<file path="src/rtl/fifo_rd_stream.sv">
// Read-side stream stage for the async FIFO: first word appears 2 clks after the first pop and then 1 word/clk.
// Two-entry skid buffer with credit-gated popping, so a stalled consumer freezes out_data and nothing is lost.
module fifo_rd_stream #(
  parameter int DATASIZE = 8
) (
  input  logic                rclk,
  input  logic                rrst_n,
  input  logic                rempty,
  input  logic [DATASIZE-1:0] rdata,
  output logic                rinc,
  input  logic                flush,
  output logic                out_valid,
  input  logic                out_ready,
  output logic [DATASIZE-1:0] out_data,
  output logic [1:0]          out_level
);

  logic [DATASIZE-1:0] buf0;
  logic [DATASIZE-1:0] buf1;
  logic [1:0]          cnt;
  logic                infl;
  logic                pop;
  logic [2:0]          credit;

  assign pop    = (cnt != 2'd0) & out_ready;
  // pop only happens with cnt >= 1, so the subtraction never wraps
  assign credit = {1'b0, cnt} + {2'b00, infl} - {2'b00, pop};
  assign rinc   = rrst_n & ~flush & ~rempty & (credit < 3'd2);

  assign out_valid = (cnt != 2'd0);
  assign out_data  = buf0;
  assign out_level = cnt;

  always_ff @(posedge rclk) begin
    if (!rrst_n) begin
      buf0 <= '0;
      buf1 <= '0;
      cnt  <= 2'd0;
      infl <= 1'b0;
    end else if (flush) begin
      cnt  <= 2'd0;
      infl <= 1'b0;
    end else begin
      infl <= rinc;
      if (pop) begin
        if (infl) begin
          if (cnt == 2'd1) begin
            buf0 <= rdata;
          end else begin
            buf0 <= buf1;
            buf1 <= rdata;
          end
        end else begin
          buf0 <= buf1;
          cnt  <= cnt - 2'd1;
        end
      end else if (infl) begin
        if (cnt == 2'd0) begin
          buf0 <= rdata;
        end else begin
          buf1 <= rdata;
        end
        cnt <= cnt + 2'd1;
      end
    end
  end

  // The credit check must make an arrival into a full, non-draining buffer unreachable
  always @(posedge rclk) begin
    if (rrst_n && !flush) begin
      assert (!(infl && !pop && cnt == 2'd2));
    end
  end

endmodule

</file>
<file path="config.mk">
export PLATFORM = ihp-sg13g2
export DESIGN_NAME = fifo_rd_stream
export DESIGN_NICKNAME = d
export VERILOG_FILES = /design/src/rtl/fifo_rd_stream.sv
export SDC_FILE = /design/constraint.sdc
export NUM_CORES = 1
export LEC_CHECK = 0
export BUFFER_PORTS_ARGS = -buffer_cell sg13g2_buf_1
export CAP_MARGIN = 20
export CORE_MARGIN = 20
export CORE_UTILIZATION = 45
export CTS_BUF_LIST = sg13g2_buf_16
export DETAILED_ROUTE_END_ITERATION = 12
export GPL_ROUTABILITY_DRIVEN = 1
export GPL_TIMING_DRIVEN = 1
export PLACE_DENSITY = 0.78
export REMOVE_ABC_BUFFERS = 1
export SLEW_MARGIN = 40
export SYNTH_ARGS = -nofsm -noshare
export SYNTH_HDL_FRONTEND = slang
export SYNTH_SLANG_ARGS = --single-unit
</file>
<file path="constraint.sdc">
create_clock -name rclk -period 1 [get_ports rclk]
set_clock_uncertainty 0.1 [all_clocks]
set_input_delay 0.1 -clock rclk [delete_from_list [all_inputs] [get_ports rclk]]
set_output_delay 0.1 -clock rclk [all_outputs]
set_load 0.1 [all_outputs]
</file>
After elaboration in Yosys (flattened, before gate mapping)
Cells that the tools add are included.
W data, S select, Z words.
{"block": "word_totals", "regBits": 19, "inputBits": 13, "output_inout_bits": 12, "word_cells": 41}
{"block": "classes", "add_sub_neg": 4, "n_lt_le_gt_ge": 1, "eq_ne": 4, "muxes": 13, "n_bitwise": 7, "n_reduce_logical": 8}
{"cell": "$mux W8", "n": 10}
{"cell": "$mux W2", "n": 3}
{"cell": "$ne A2 B2 Y1 const B", "n": 3}
{"cell": "$reduce_bool A2 Y1", "n": 3}
{"cell": "$and A1 B1 Y1", "n": 4}
{"cell": "$reduce_and A4 Y1", "n": 1}
{"cell": "$add A2 B1 Y3", "n": 1}
{"cell": "$lt A3 B2 Y1 const B", "n": 1}
{"cell": "$not A1 Y1", "n": 3}
{"cell": "$reduce_and A3 Y1", "n": 1}
{"cell": "$sub A3 B1 Y3", "n": 1}
{"cell": "$add A2 B1 Y2 const B", "n": 1}
{"cell": "$eq A2 B1 Y1 const B", "n": 1}
{"cell": "$logic_not A2 Y1", "n": 1}
{"cell": "$reduce_and A2 Y1", "n": 1}
{"cell": "$reduce_or A2 Y1", "n": 1}
{"cell": "$sub A2 B1 Y2 const B", "n": 1}

Longest topological paths before layout
Gate-level depths: netlist of run 1.
{"block": "logic_depth", "ltp_word": 5, "depth_mapped": 6, "mapped_depth_nobuf": 4}

Worst setup path before layout of run 1
No wires, ideal clock.
{"block": "synth_path", "path_kind": "register -> output", "from": "register cnt[1], in the netlist out_level[1]", "to": "output port rinc", "t_arrival_ns": 1.644, "t_required_ns": 0.800, "path_slack_ns": -0.844, "path_stages_with_launch": 5, "n_path_buf": 1, "path_cell_list": "dfrbpq_1 -> buf_8 -> o21ai_1 -> a21oi_1 -> nor3_1"}
{"block": "synth_between", "elab_chain_len": 5, "elab_cells_between_ends": 6, "cone_classes": "add/sub: 2; order compare: 1; bitwise: 2; reduce/logical: 1"}
{"item": "start: declaration", "line": "20", "text": "logic [1:0] cnt;"}
{"item": "start signal: assignment", "line": "55", "text": "cnt <= cnt - 2'd1;"}
{"item": "start signal: assignment", "line": "63", "text": "cnt <= cnt + 2'd1;"}
{"item": "parallel branches: the longest is 2 deep, another holds $add A2 B1 Y3"}
{"item": "$sub A3 B1 Y3 (*)", "line": "27", "text": "assign credit = {1'b0, cnt} + {2'b00, infl} - {2'b00, pop};"}
{"item": "$lt A3 B2 Y1 (*)", "line": "28", "text": "assign rinc = rrst_n & ~flush & ~rempty & (credit < 3'd2);"}
{"item": "$and A1 B1 Y1 (*)", "line": "28"}
{"item": "end: declaration", "line": "10", "text": "output logic rinc,"}
Every way passes the cells marked *.

Worst setup path in the final report of run 1
Same ends and word-level chain as after synthesis.

==> impl_results.md, run 1 <==
* Reg2reg setup slack at 0 ns
* Flops & latches, synth at 19
* GR Overflow Total at 0
* Arr. time, crit path at 0.81 ns
* Max FO, Critical Path at 5
* H-Tree Depth at 2
* Largest net degree at the start of global routing at 9
* Final setup margin at -0.01383 ns
* Failing checks: negative setup slack
* Post-detail-place hpwl at 2964 µm
* Metal2 WL at 2411 µm
* Critical Path Start Type: flop
* Critical path cell sequence: buf_8, o21ai_1, a21oi_2, nor3_2, buf_8
* Period minus WS final at 1.014 ns
* CTS tree: done
* Metal4 routed WL at 53 µm
* Number of global-route vias before repair at 881
* Clock group share of total power at 44.5%
* Status: complete, but fails checks
* Worst hold path type: in -> reg
* Tapcells at 0
* Drt drc at 0
* WHS at 0.01328 ns
* Switching Fraction at 16.28%
* Compound-Gate Fraction of Synth Area at 15.26%
* Maximum vdd drop at 0.007121 V
* Slowest CP cell: dfrbpq_2
* Setup violators final at 3
* Syn Area/Cell at 17.70 µm²
* Max-slew violations at 0
* Clock insertion delay at the later pin of the skew report at 0.13 ns
* Wire per inst at 22.32 µm
* # nets final at 179
* Leak at 0.09972 µW
* Vias per std cell at 5.194
* Ant diodes at 0
* Cell Rows at 16
* Netlist cell types at 23
* Crit end category: output pin
* Dpl cell area at 2250 µm²
* Comb power frac at 7.0%
* Core area at 3803 µm²
* Die footprint at 10680 µm²
* Clock Path Buffers at 2
* Final Util at 67.61%
* Routed wl Metal3 at 1217 µm
* Crit path kind: reg -> out
* Most used cell, CP: buf_8
* Max incr delay on CP at 0.20 ns
* CTS root buffer: buf_16
* Overall routing resource usage at 5.081%
* RD Place Congestion at 0.4627
* P&R area growth vs syn at 42.41%
* Post-placement setup slack at -0.02833 ns
* Net Sw Power at 355.4 µW
* Starting Density at 47.47%
* Post-synthesis xor/xnor area fraction at 0.8041%
* DRT Pass-1 Iters at 4
* I/O pin cnt at 25
* Pwr dens at 849.0 nW/µm²
* Layout cell share with drive strength beyond 1 at 21.82%
* Final wirelength at 3683 µm
* Setup_tns at -0.01454 ns
* RSZ-0062 raised after global routing: true
* Slew headroom at 91.42%
* First DRT Iteration DRCs at 44
* # port buffers at 24
* Final worst path period share at 101.4%
* Slew of the pin with the lowest slew margin at 0.2151 ns
* Seq/Total Area, Yosys at 51.57%
* CTS clk-pin slew, worst paths at 0.02 ns
* Routed vias at 857
* Die width at 103.3 µm
* CTS Buf Count at 5
* Int Pwr at 1827 µW
* Simple-gate portion of the synthesized area at 17.19%
* Synthesis Warnings at 1
* Antenna violations before repair at 0
* Post-synthesis cell area at 1805 µm²
* Largest family of logic cells by synthesized area: simple AND/OR/NAND/NOR gates
* Bufs and invs on worst path at 2
* WP data required at 0.80 ns
* Flop pwr share at 48.4%
* Cells after synthesis at 102
* Design area at 2571 µm²
* Fillers at 171
* Clk sinks at 19
* Die height at 103.3 µm
* Max Clk Rate at 986.4 MHz
* Max-Cap Viols at 0
* Post-DRT Antenna Nets at 0
* Max-fanout violation count at 0
* Global-route wire length before repair at 5752 µm
* Area of the multi-input gates at 787.4 µm²
* Mux cell area share after synthesis at 9.147%
* Cell family with most CP delay: buffers and inverters
* Final Hold Fails at 0
* Most frequent cells in the layout: buf_1 (25), tiehi (19), dfrbpq_1 (16)
* Commonest non-fill, non-tap cell in the layout: buf_1
* Register area at 936.2 µm²
==> path summary, 6_finish.rpt <==
kind	start	endpoint	cells after the start
max reg2reg	out_level[0]	buf1[3]	5
max	out_level[1]	rinc	5
min reg2reg	buf1[5]	out_data[5]	2
min	rempty	infl	2
==> power by group through the flow <==
stage                     clock [µW]  sequential [µW]  combinational (µW)
final                            972             1060                 153
after floorplan                    0             1110                42.8
after global routing            1020             1060                 163
after global placement             0             1060                 144
after detailed placement           0             1060                 146
after CTS                        988             1060                 149
==> sequential cells by signal, summed over array words and instances (netlist names) <==
signal / flops
out_data: 8
out_level: 2
buf1: 8
infl: 1
==> layout make-up <==
type,count,area share (%)
multi-input combinational,72,30.63
inverter,3,0.6351
timing repair buffer,46,17.93
clock inverter,1,0.2117
tie,19,5.363
clock buffer,5,8.821
sequential,19,36.42
==> through the flow <==
stage	instances	power (µW)
global placement	155	1207
finish	165	2183
detailed placement	155	1210
floorplan	113	1150
CTS	163	2195
global route	165	2239
==> Yosys cell counts <==
master	number	area, µm²
or2_2	2	21.77
buf_8	2	47.17
and4_1	1	14.52
o21ai_1	11	99.79
dfrbpq_1	19	930.8
nand4_1	1	10.89
nor2b_1	6	54.43
nor3_1	3	27.22
and2_1	15	136.1
mux2_2	1	19.96
nand2_1	1	7.258
tiehi	1	7.258
buf_2	1	9.072
nor2_1	1	7.258
a22oi_1	7	75.94
xnor2_1	1	14.52
inv_1	3	16.33
a21oi_1	11	99.79
nand2b_1	1	9.072
nand3b_1	1	12.70
buf_1	4	29.03
mux2_1	8	145.2
nand3_1	1	9.072
==> repair_timing <==
item	4_1_cts	5_1_grt
endpoints found under the setup margin	9	17
gates cloned	0	0
gates resized for setup	8	6
setup buffers	2	2
hold endpoints to repair	0	0
hold buffers	0	0
pin swaps	2	6
==> kinds of logic (layout without fill, tap and decap cells) <==
| logic type | after synthesis | in the layout |
|---|---|---|
| simple gates | 33 | 33 |
| compound gates | 29 | 29 |
| flops | 19 | 19 |
| buf+inv | 10 | 55 |
| mux | 9 | 9 |
| other cells | 1 | 19 |
| xor+xnor | 1 | 1 |
==> per-layer routing <==
| layer | GRT usage (%) | share of wire [%] |
|---|---|---|
| Metal5 | 0 | 0 |
| Metal4 | 0 | 1.4 |
| Metal3 | 5.735 | 33 |
| Metal2 | 16.03 | 65 |
(Power assumes the default switching activity.)
==> inputs of run 2 (changes only) <==
Settings changed: BUFFER_PORTS_ARGS -buffer_cell sg13g2_buf_1 to -buffer_cell sg13g2_buf_2, CTS_CLUSTER_SIZE set to 8.
==> impl_results.md, run 2 (synthesized netlist as in run 1, its figures left out) <==
* Status: complete, but fails checks
* Failing checks: negative setup slack
* Vias per std cell at 5.536 (+6.6%)
* Layout cell share with drive strength beyond 1 at 28.92% (+7.1 points)
* RSZ-0062 raised after global routing: true
* First DRT Iteration DRCs at 70 (+59%)
* # port buffers at 24 (unchanged)
* Comb power frac at 7.6% (+0.6 points)
* Routed vias at 919 (+7.2%)
* Arr. time, crit path at 0.96 ns (+0.15 ns)
* Global-route wire length before repair at 6012 µm (+4.5%)
* Dpl cell area at 2277 µm² (+1.2%)
* Overall routing resource usage at 5.267% (+0.19 points)
* Cell Rows at 16 (unchanged)
* Metal2 WL at 2420 µm (+0.37%)
* Fillers at 176 (+2.9%)
* Final worst path period share at 104.3% (+2.9 points)
* CTS Buf Count at 5 (unchanged)
* Int Pwr at 1838 µW (+0.60%)
* Max-fanout violation count at 0 (unchanged)
* RR Startpoint: out_level[0]
* Maximum vdd drop at 0.006507 V (-8.6%)
* I/O pin cnt at 25 (unchanged)
* Crit end category: flop
* DRT Pass-1 Iters at 4 (unchanged)
* Antenna violations before repair at 0 (unchanged)
* Wire per inst at 22.89 µm (+2.5%)
* Design area at 2607 µm² (+1.4%)
* Core area at 3803 µm² (unchanged)
* WP data required at 0.91 ns (+0.11 ns)
* Tapcells at 0 (unchanged)
* Clock Path Buffers at 2 (unchanged)
* Post-DRT Antenna Nets at 0 (unchanged)
* RD Place Congestion at 0.4639 (+0.26%)
* Starting Density at 47.47% (unchanged)
* Final wirelength at 3799 µm (+3.1%)
* Slew of the pin with the lowest slew margin at 0.2163 ns (+0.001246 ns)
* Die height at 103.3 µm (unchanged)
* H-Tree Depth at 2 (unchanged)
* Max-Cap Viols at 0 (unchanged)
* Die footprint at 10680 µm² (unchanged)
* Clock group share of total power at 44.1% (-0.4 points)
* Final Hold Fails at 0 (unchanged)
* Most frequent cells in the layout: buf_2 (27), tiehi (19), dfrbpq_1 (16)
* Post-detail-place hpwl at 2895 µm (-2.3%)
* CTS clk-pin slew, worst paths at 0.02 ns (about the same)
* Largest net degree at the start of global routing at 9 (unchanged)
* Bufs and invs on worst path at 1 (-1)
* Flop pwr share at 48.3% (about the same)
* Ant diodes at 0 (unchanged)
* Final Util at 68.56% (+0.95 points)
* P&R area growth vs syn at 44.42%
* Commonest non-fill, non-tap cell in the layout: buf_2
* Hold path startpoint: rrst_n
* Pwr dens at 839.7 nW/µm² (-1.1%)
* Max layer used: Metal4
* Drt drc at 0 (unchanged)
* Slew headroom at 91.37% (about the same)
* CTS tree: done
* Max FO, Critical Path at 4 (-1)
* Max incr delay on CP at 0.19 ns (about the same)
* Die width at 103.3 µm (unchanged)
* Worst hold path type: in -> reg
* Cell family with most CP delay: flip-flops
* Final Power at 2189 µW (+0.30%)
* Routed wl Metal3 at 1149 µm (-5.6%)
* Critical Path Start Type: flop
* Setup violators final at 9 (+6)
* Clk sinks at 19 (unchanged)
* Final setup margin at -0.04279 ns (-0.02896 ns)
* Leak at 0.09657 µW (-3.2%)
* Switching Fraction at 16.03% (-0.25 points)
* Net Sw Power at 351.0 µW (-1.2%)
* Period minus WS final at 1.043 ns (+0.02896 ns)
* Crit path kind: reg -> reg
* CP Launch Point: out_level[0]
* CTS root buffer: buf_16
* Critical path cell sequence: nor2b_2, o21ai_1, buf_1, mux2_1, and2_1
* Max Clk Rate at 959.0 MHz (-2.8%)
* Slowest CP cell: dfrbpq_2
* Number of global-route vias before repair at 929 (+5.4%)
* Max-slew violations at 0 (unchanged)
* Metal4 routed WL at 228 µm (+330%)
* GR Overflow Total at 0 (unchanged)
* Clock insertion delay at the later pin of the skew report at 0.13 ns (about the same)
* # nets final at 180 (+0.56%)
-- run 2: repair_timing --
item,CTS,global route
endpoints found under the hold margin,1,0
setup endpoints to repair,12,18
hold buffers,1,0
pin swaps,3,1
gates cloned,0,0
setup buffers,1,2
resized for setup,10,5
-- run 2: power by group through the flow --
stage | Combinational, µW | Sequential, µW | Clock, µW
after floorplan | 42.8 | 1110 | 0
final | 166 | 1060 | 965
after global routing | 177 | 1060 | 1000
after global placement | 151 | 1060 | 0
after detailed placement | 153 | 1060 | 0
after CTS | 160 | 1060 | 981
-- run 2: metrics by stage --
step / setup TNS (ns) / setup slack [ns] / hold slack (ns) / instances
2_1_floorplan: -8.967 / -0.7800 / 0.05872 / 113
3_3_place_gp: 0 / 0.01398 / 0.1275 / 157
3_5_place_dp: -0.4378 / -0.06508 / 0.1283 / 157
4_1_cts: -0.2059 / -0.04321 / 0.06812 / 165
5_1_grt: -1.228 / -0.1178 / 0.07699 / 166
6_report: -0.2763 / -0.04279 / 0.07404 / 166
-- run 2: worst paths after layout --
check | depth (start not counted) | endpoint | slack (ns)
max | 5 | buf1[3] | -0.04
min | 3 | out_data[7] | 0.07
max reg2reg | 5 | buf1[3] | -0.04
min reg2reg | 2 | out_data[5] | 0.21
-- run 2: area by class of cell --
class	instances	area, µm²	share of cell area, %
Tie cell	19	137.9	5.289
Clock inverter	1	5.443	0.2088
Timing Repair Buffer	47	493.5	18.93
Clock buffer	5	226.8	8.699
Inverter	3	16.33	0.6263
Multi-Input combinational cell	72	791.1	30.34
Sequential cell	19	936.2	35.91
-- run 2: worst register-to-register path, stage delays in order (launching register included) --
cell      delay, ns
dfrbpq_2       0.19
nor2b_2        0.09
o21ai_1        0.12
buf_1          0.15
mux2_1         0.18
and2_1         0.09
-- run 2: routing by layer --
| layer | GRT usage (%) | vias up |
|---|---|---|
| Metal1 | - | 484 |
| Metal3 | 5.531 | 40 |
| Metal2 | 17.18 | 395 |
| Metal4 | 0 | 0 |
| Metal5 | 0 | - |
==> inputs of run 3 (changes only) <==
Settings changed: CAP_MARGIN 20 to unset.
Clock period 1 ns to 0.8 ns, I/O delays scaled along.
==> impl_results.md, run 3 (synthesized netlist as in run 1, its figures left out) <==
* Crit end category: flop
* Die height at 103.3 µm (unchanged)
* Routed vias at 987 (+7.4%)
* Dpl cell area at 2361 µm² (+3.7%)
* Tapcells at 0 (unchanged)
* Layout cell share with drive strength beyond 1 at 32.40% (+3.5 points)
* Critical path cell sequence: buf_1, buf_8, nor2b_2, o21ai_1, buf_8, mux2_1, and2_1
* Max-Cap Viols at 0 (unchanged)
* Crit path kind: reg -> reg
* Global-route wire length before repair at 6480 µm (+7.8%)
* Arr. time, crit path at 1.06 ns (+0.10 ns)
* Max-fanout violation count at 0 (unchanged)
* Routed wl Metal3 at 1414 µm (+23%)
* Max incr delay on CP at 0.18 ns (about the same)
* CTS root buffer: buf_16
* Metal2 WL at 2764 µm (+14%)
* DRT Pass-1 Iters at 4 (unchanged)
* Clock Path Buffers at 2 (unchanged)
* Setup violators final at 22 (+13)
* Failing checks: negative setup slack
* RSZ-0062 raised after global routing: true
* H-Tree Depth at 2 (unchanged)
* Setup_tns at -6.067 ns (-5.790 ns)
* Clock insertion delay at the later pin of the skew report at 0.13 ns (about the same)
* Vias per std cell at 5.514 (-0.40%)
* Max Clk Rate at 875.0 MHz (-8.8%)
* Metal4 routed WL at 359 µm (+57%)
* Final wirelength at 4538 µm (+19%)
* WHS at 0.09492 ns (+0.02088 ns)
* Cell family with most CP delay: buffers and inverters
* Slew headroom at 91.24% (-0.13 points)
* Final Hold Fails at 0 (unchanged)
* CTS Buf Count at 5 (unchanged)
* Final setup margin at -0.3429 ns (-0.3001 ns)
* Most frequent cells in the layout: buf_2 (29), tiehi (19), buf_1 (18)
* Design area at 2870 µm² (+10%)
* Most used cell, CP: buf_8
* Status: complete, but fails checks
* Period minus WS final at 1.143 ns (+0.1001 ns)
* CTS tree: done
* Post-DRT Antenna Nets at 0 (unchanged)
* Ant diodes at 0 (unchanged)
* Starting Density at 47.47% (unchanged)
* Core area at 3803 µm² (unchanged)
* Overall routing resource usage at 5.776% (+0.51 points)
* Worst hold path type: in -> reg
* Wire per inst at 25.35 µm (+11%)
* P&R area growth vs syn at 58.99%
* Die width at 103.3 µm (unchanged)
* Cell Rows at 16 (unchanged)
* Fillers at 152 (-14%)
* Pwr dens at 970.0 nW/µm² (+16%)
* Clk sinks at 19 (unchanged)
* Max-slew violations at 0 (unchanged)
* RD Place Congestion at 0.4632 (-0.15%)
* Post-detail-place hpwl at 2961 µm (+2.3%)
* Antenna violations before repair at 0 (unchanged)
* # port buffers at 24 (unchanged)
* Commonest non-fill, non-tap cell in the layout: buf_2
* Maximum vdd drop at 0.008327 V (+28%)
* WP data required at 0.71 ns (-0.20 ns)
* Largest net degree at the start of global routing at 9 (unchanged)
* Critical Path Start Type: flop
* Leak at 0.08888 µW (-8.0%)
* Drt drc at 0 (unchanged)
* I/O pin cnt at 25 (unchanged)
* Max FO, Critical Path at 7 (+3)
* Slew of the pin with the lowest slew margin at 0.2196 ns (+0.003323 ns)
* First DRT Iteration DRCs at 87 (+24%)
* Final worst path period share at 142.9% (+39 points)
* Bufs and invs on worst path at 3 (+2)
* CTS clk-pin slew, worst paths at 0.02 ns (about the same)
* # nets final at 193 (+7.2%)
* GR Overflow Total at 0 (unchanged)
* Number of global-route vias before repair at 1012 (+8.9%)
* Slowest CP cell: dfrbpq_2
* Die footprint at 10680 µm² (unchanged)
[run 3: final timing paths]
check,startpoint,to,slack (ns),cells past startpoint
min reg2reg,buf1[5],out_data[5],0.22,2
max reg2reg,infl,buf1[6],-0.34,7
min,rdata[0],out_data[0],0.09,3
max,infl,buf1[6],-0.34,7
[run 3: power by group]
| part | total, µW | internal (µW) | switching (µW) |
|---|---|---|---|
| clock network | 1220 | 912 | 312 |
| logic | 241 | 93.3 | 147 |
| registers | 1320 | 1310 | 6.02 |
| total | 2780 | 2320 | 466 |
[run 3: worst reg2reg max path: cells and delay by family, from the launching register on]
kind	cells	stage delay (ns)
compound gates	1	0.11
buf+inv	3	0.28
flops	1	0.18
mux	1	0.14
simple gates	2	0.21
[run 3: layout make-up]
class	instances	area [µm²]	share of cell area (%)
repair buffers	60	749.3	26.11
flip-flops and latches	19	934.4	32.55
tie cells	19	137.9	4.804
clock inverters	1	5.443	0.1896
multi-input cells	72	798.3	27.81
clock buffers	5	226.8	7.901
inverters	3	18.14	0.6321
[run 3: layer usage]
metal   part of all wire [%]  GRT usage, %  vias up
Metal5                     0             0        -
Metal3                    31         6.515       42
Metal2                    61         17.59      439
Metal4                   7.9        0.6413        0
Metal1                     -             -      506
[run 3: repair_timing]
item                       in CTS  in global routing
hold endpoints to repair        1                  0
setup buffers                   6                  3
hold buffers                    1                  0
setup endpoints to repair      23                 23
pin swaps                       6                 10
gates resized for setup        22                  9
[run 3: stage by stage]
step	worst slack [ns]	cells	total power (µW)	util, %
floorplan	-0.9600	113	1438	-
global placement	-0.1621	164	1526	62.07
detailed placement	-0.2087	164	1531	62.07
CTS	-0.2787	176	2777	72.81
global route	-0.3938	179	2849	75.48
finish	-0.3429	179	2784	75.48
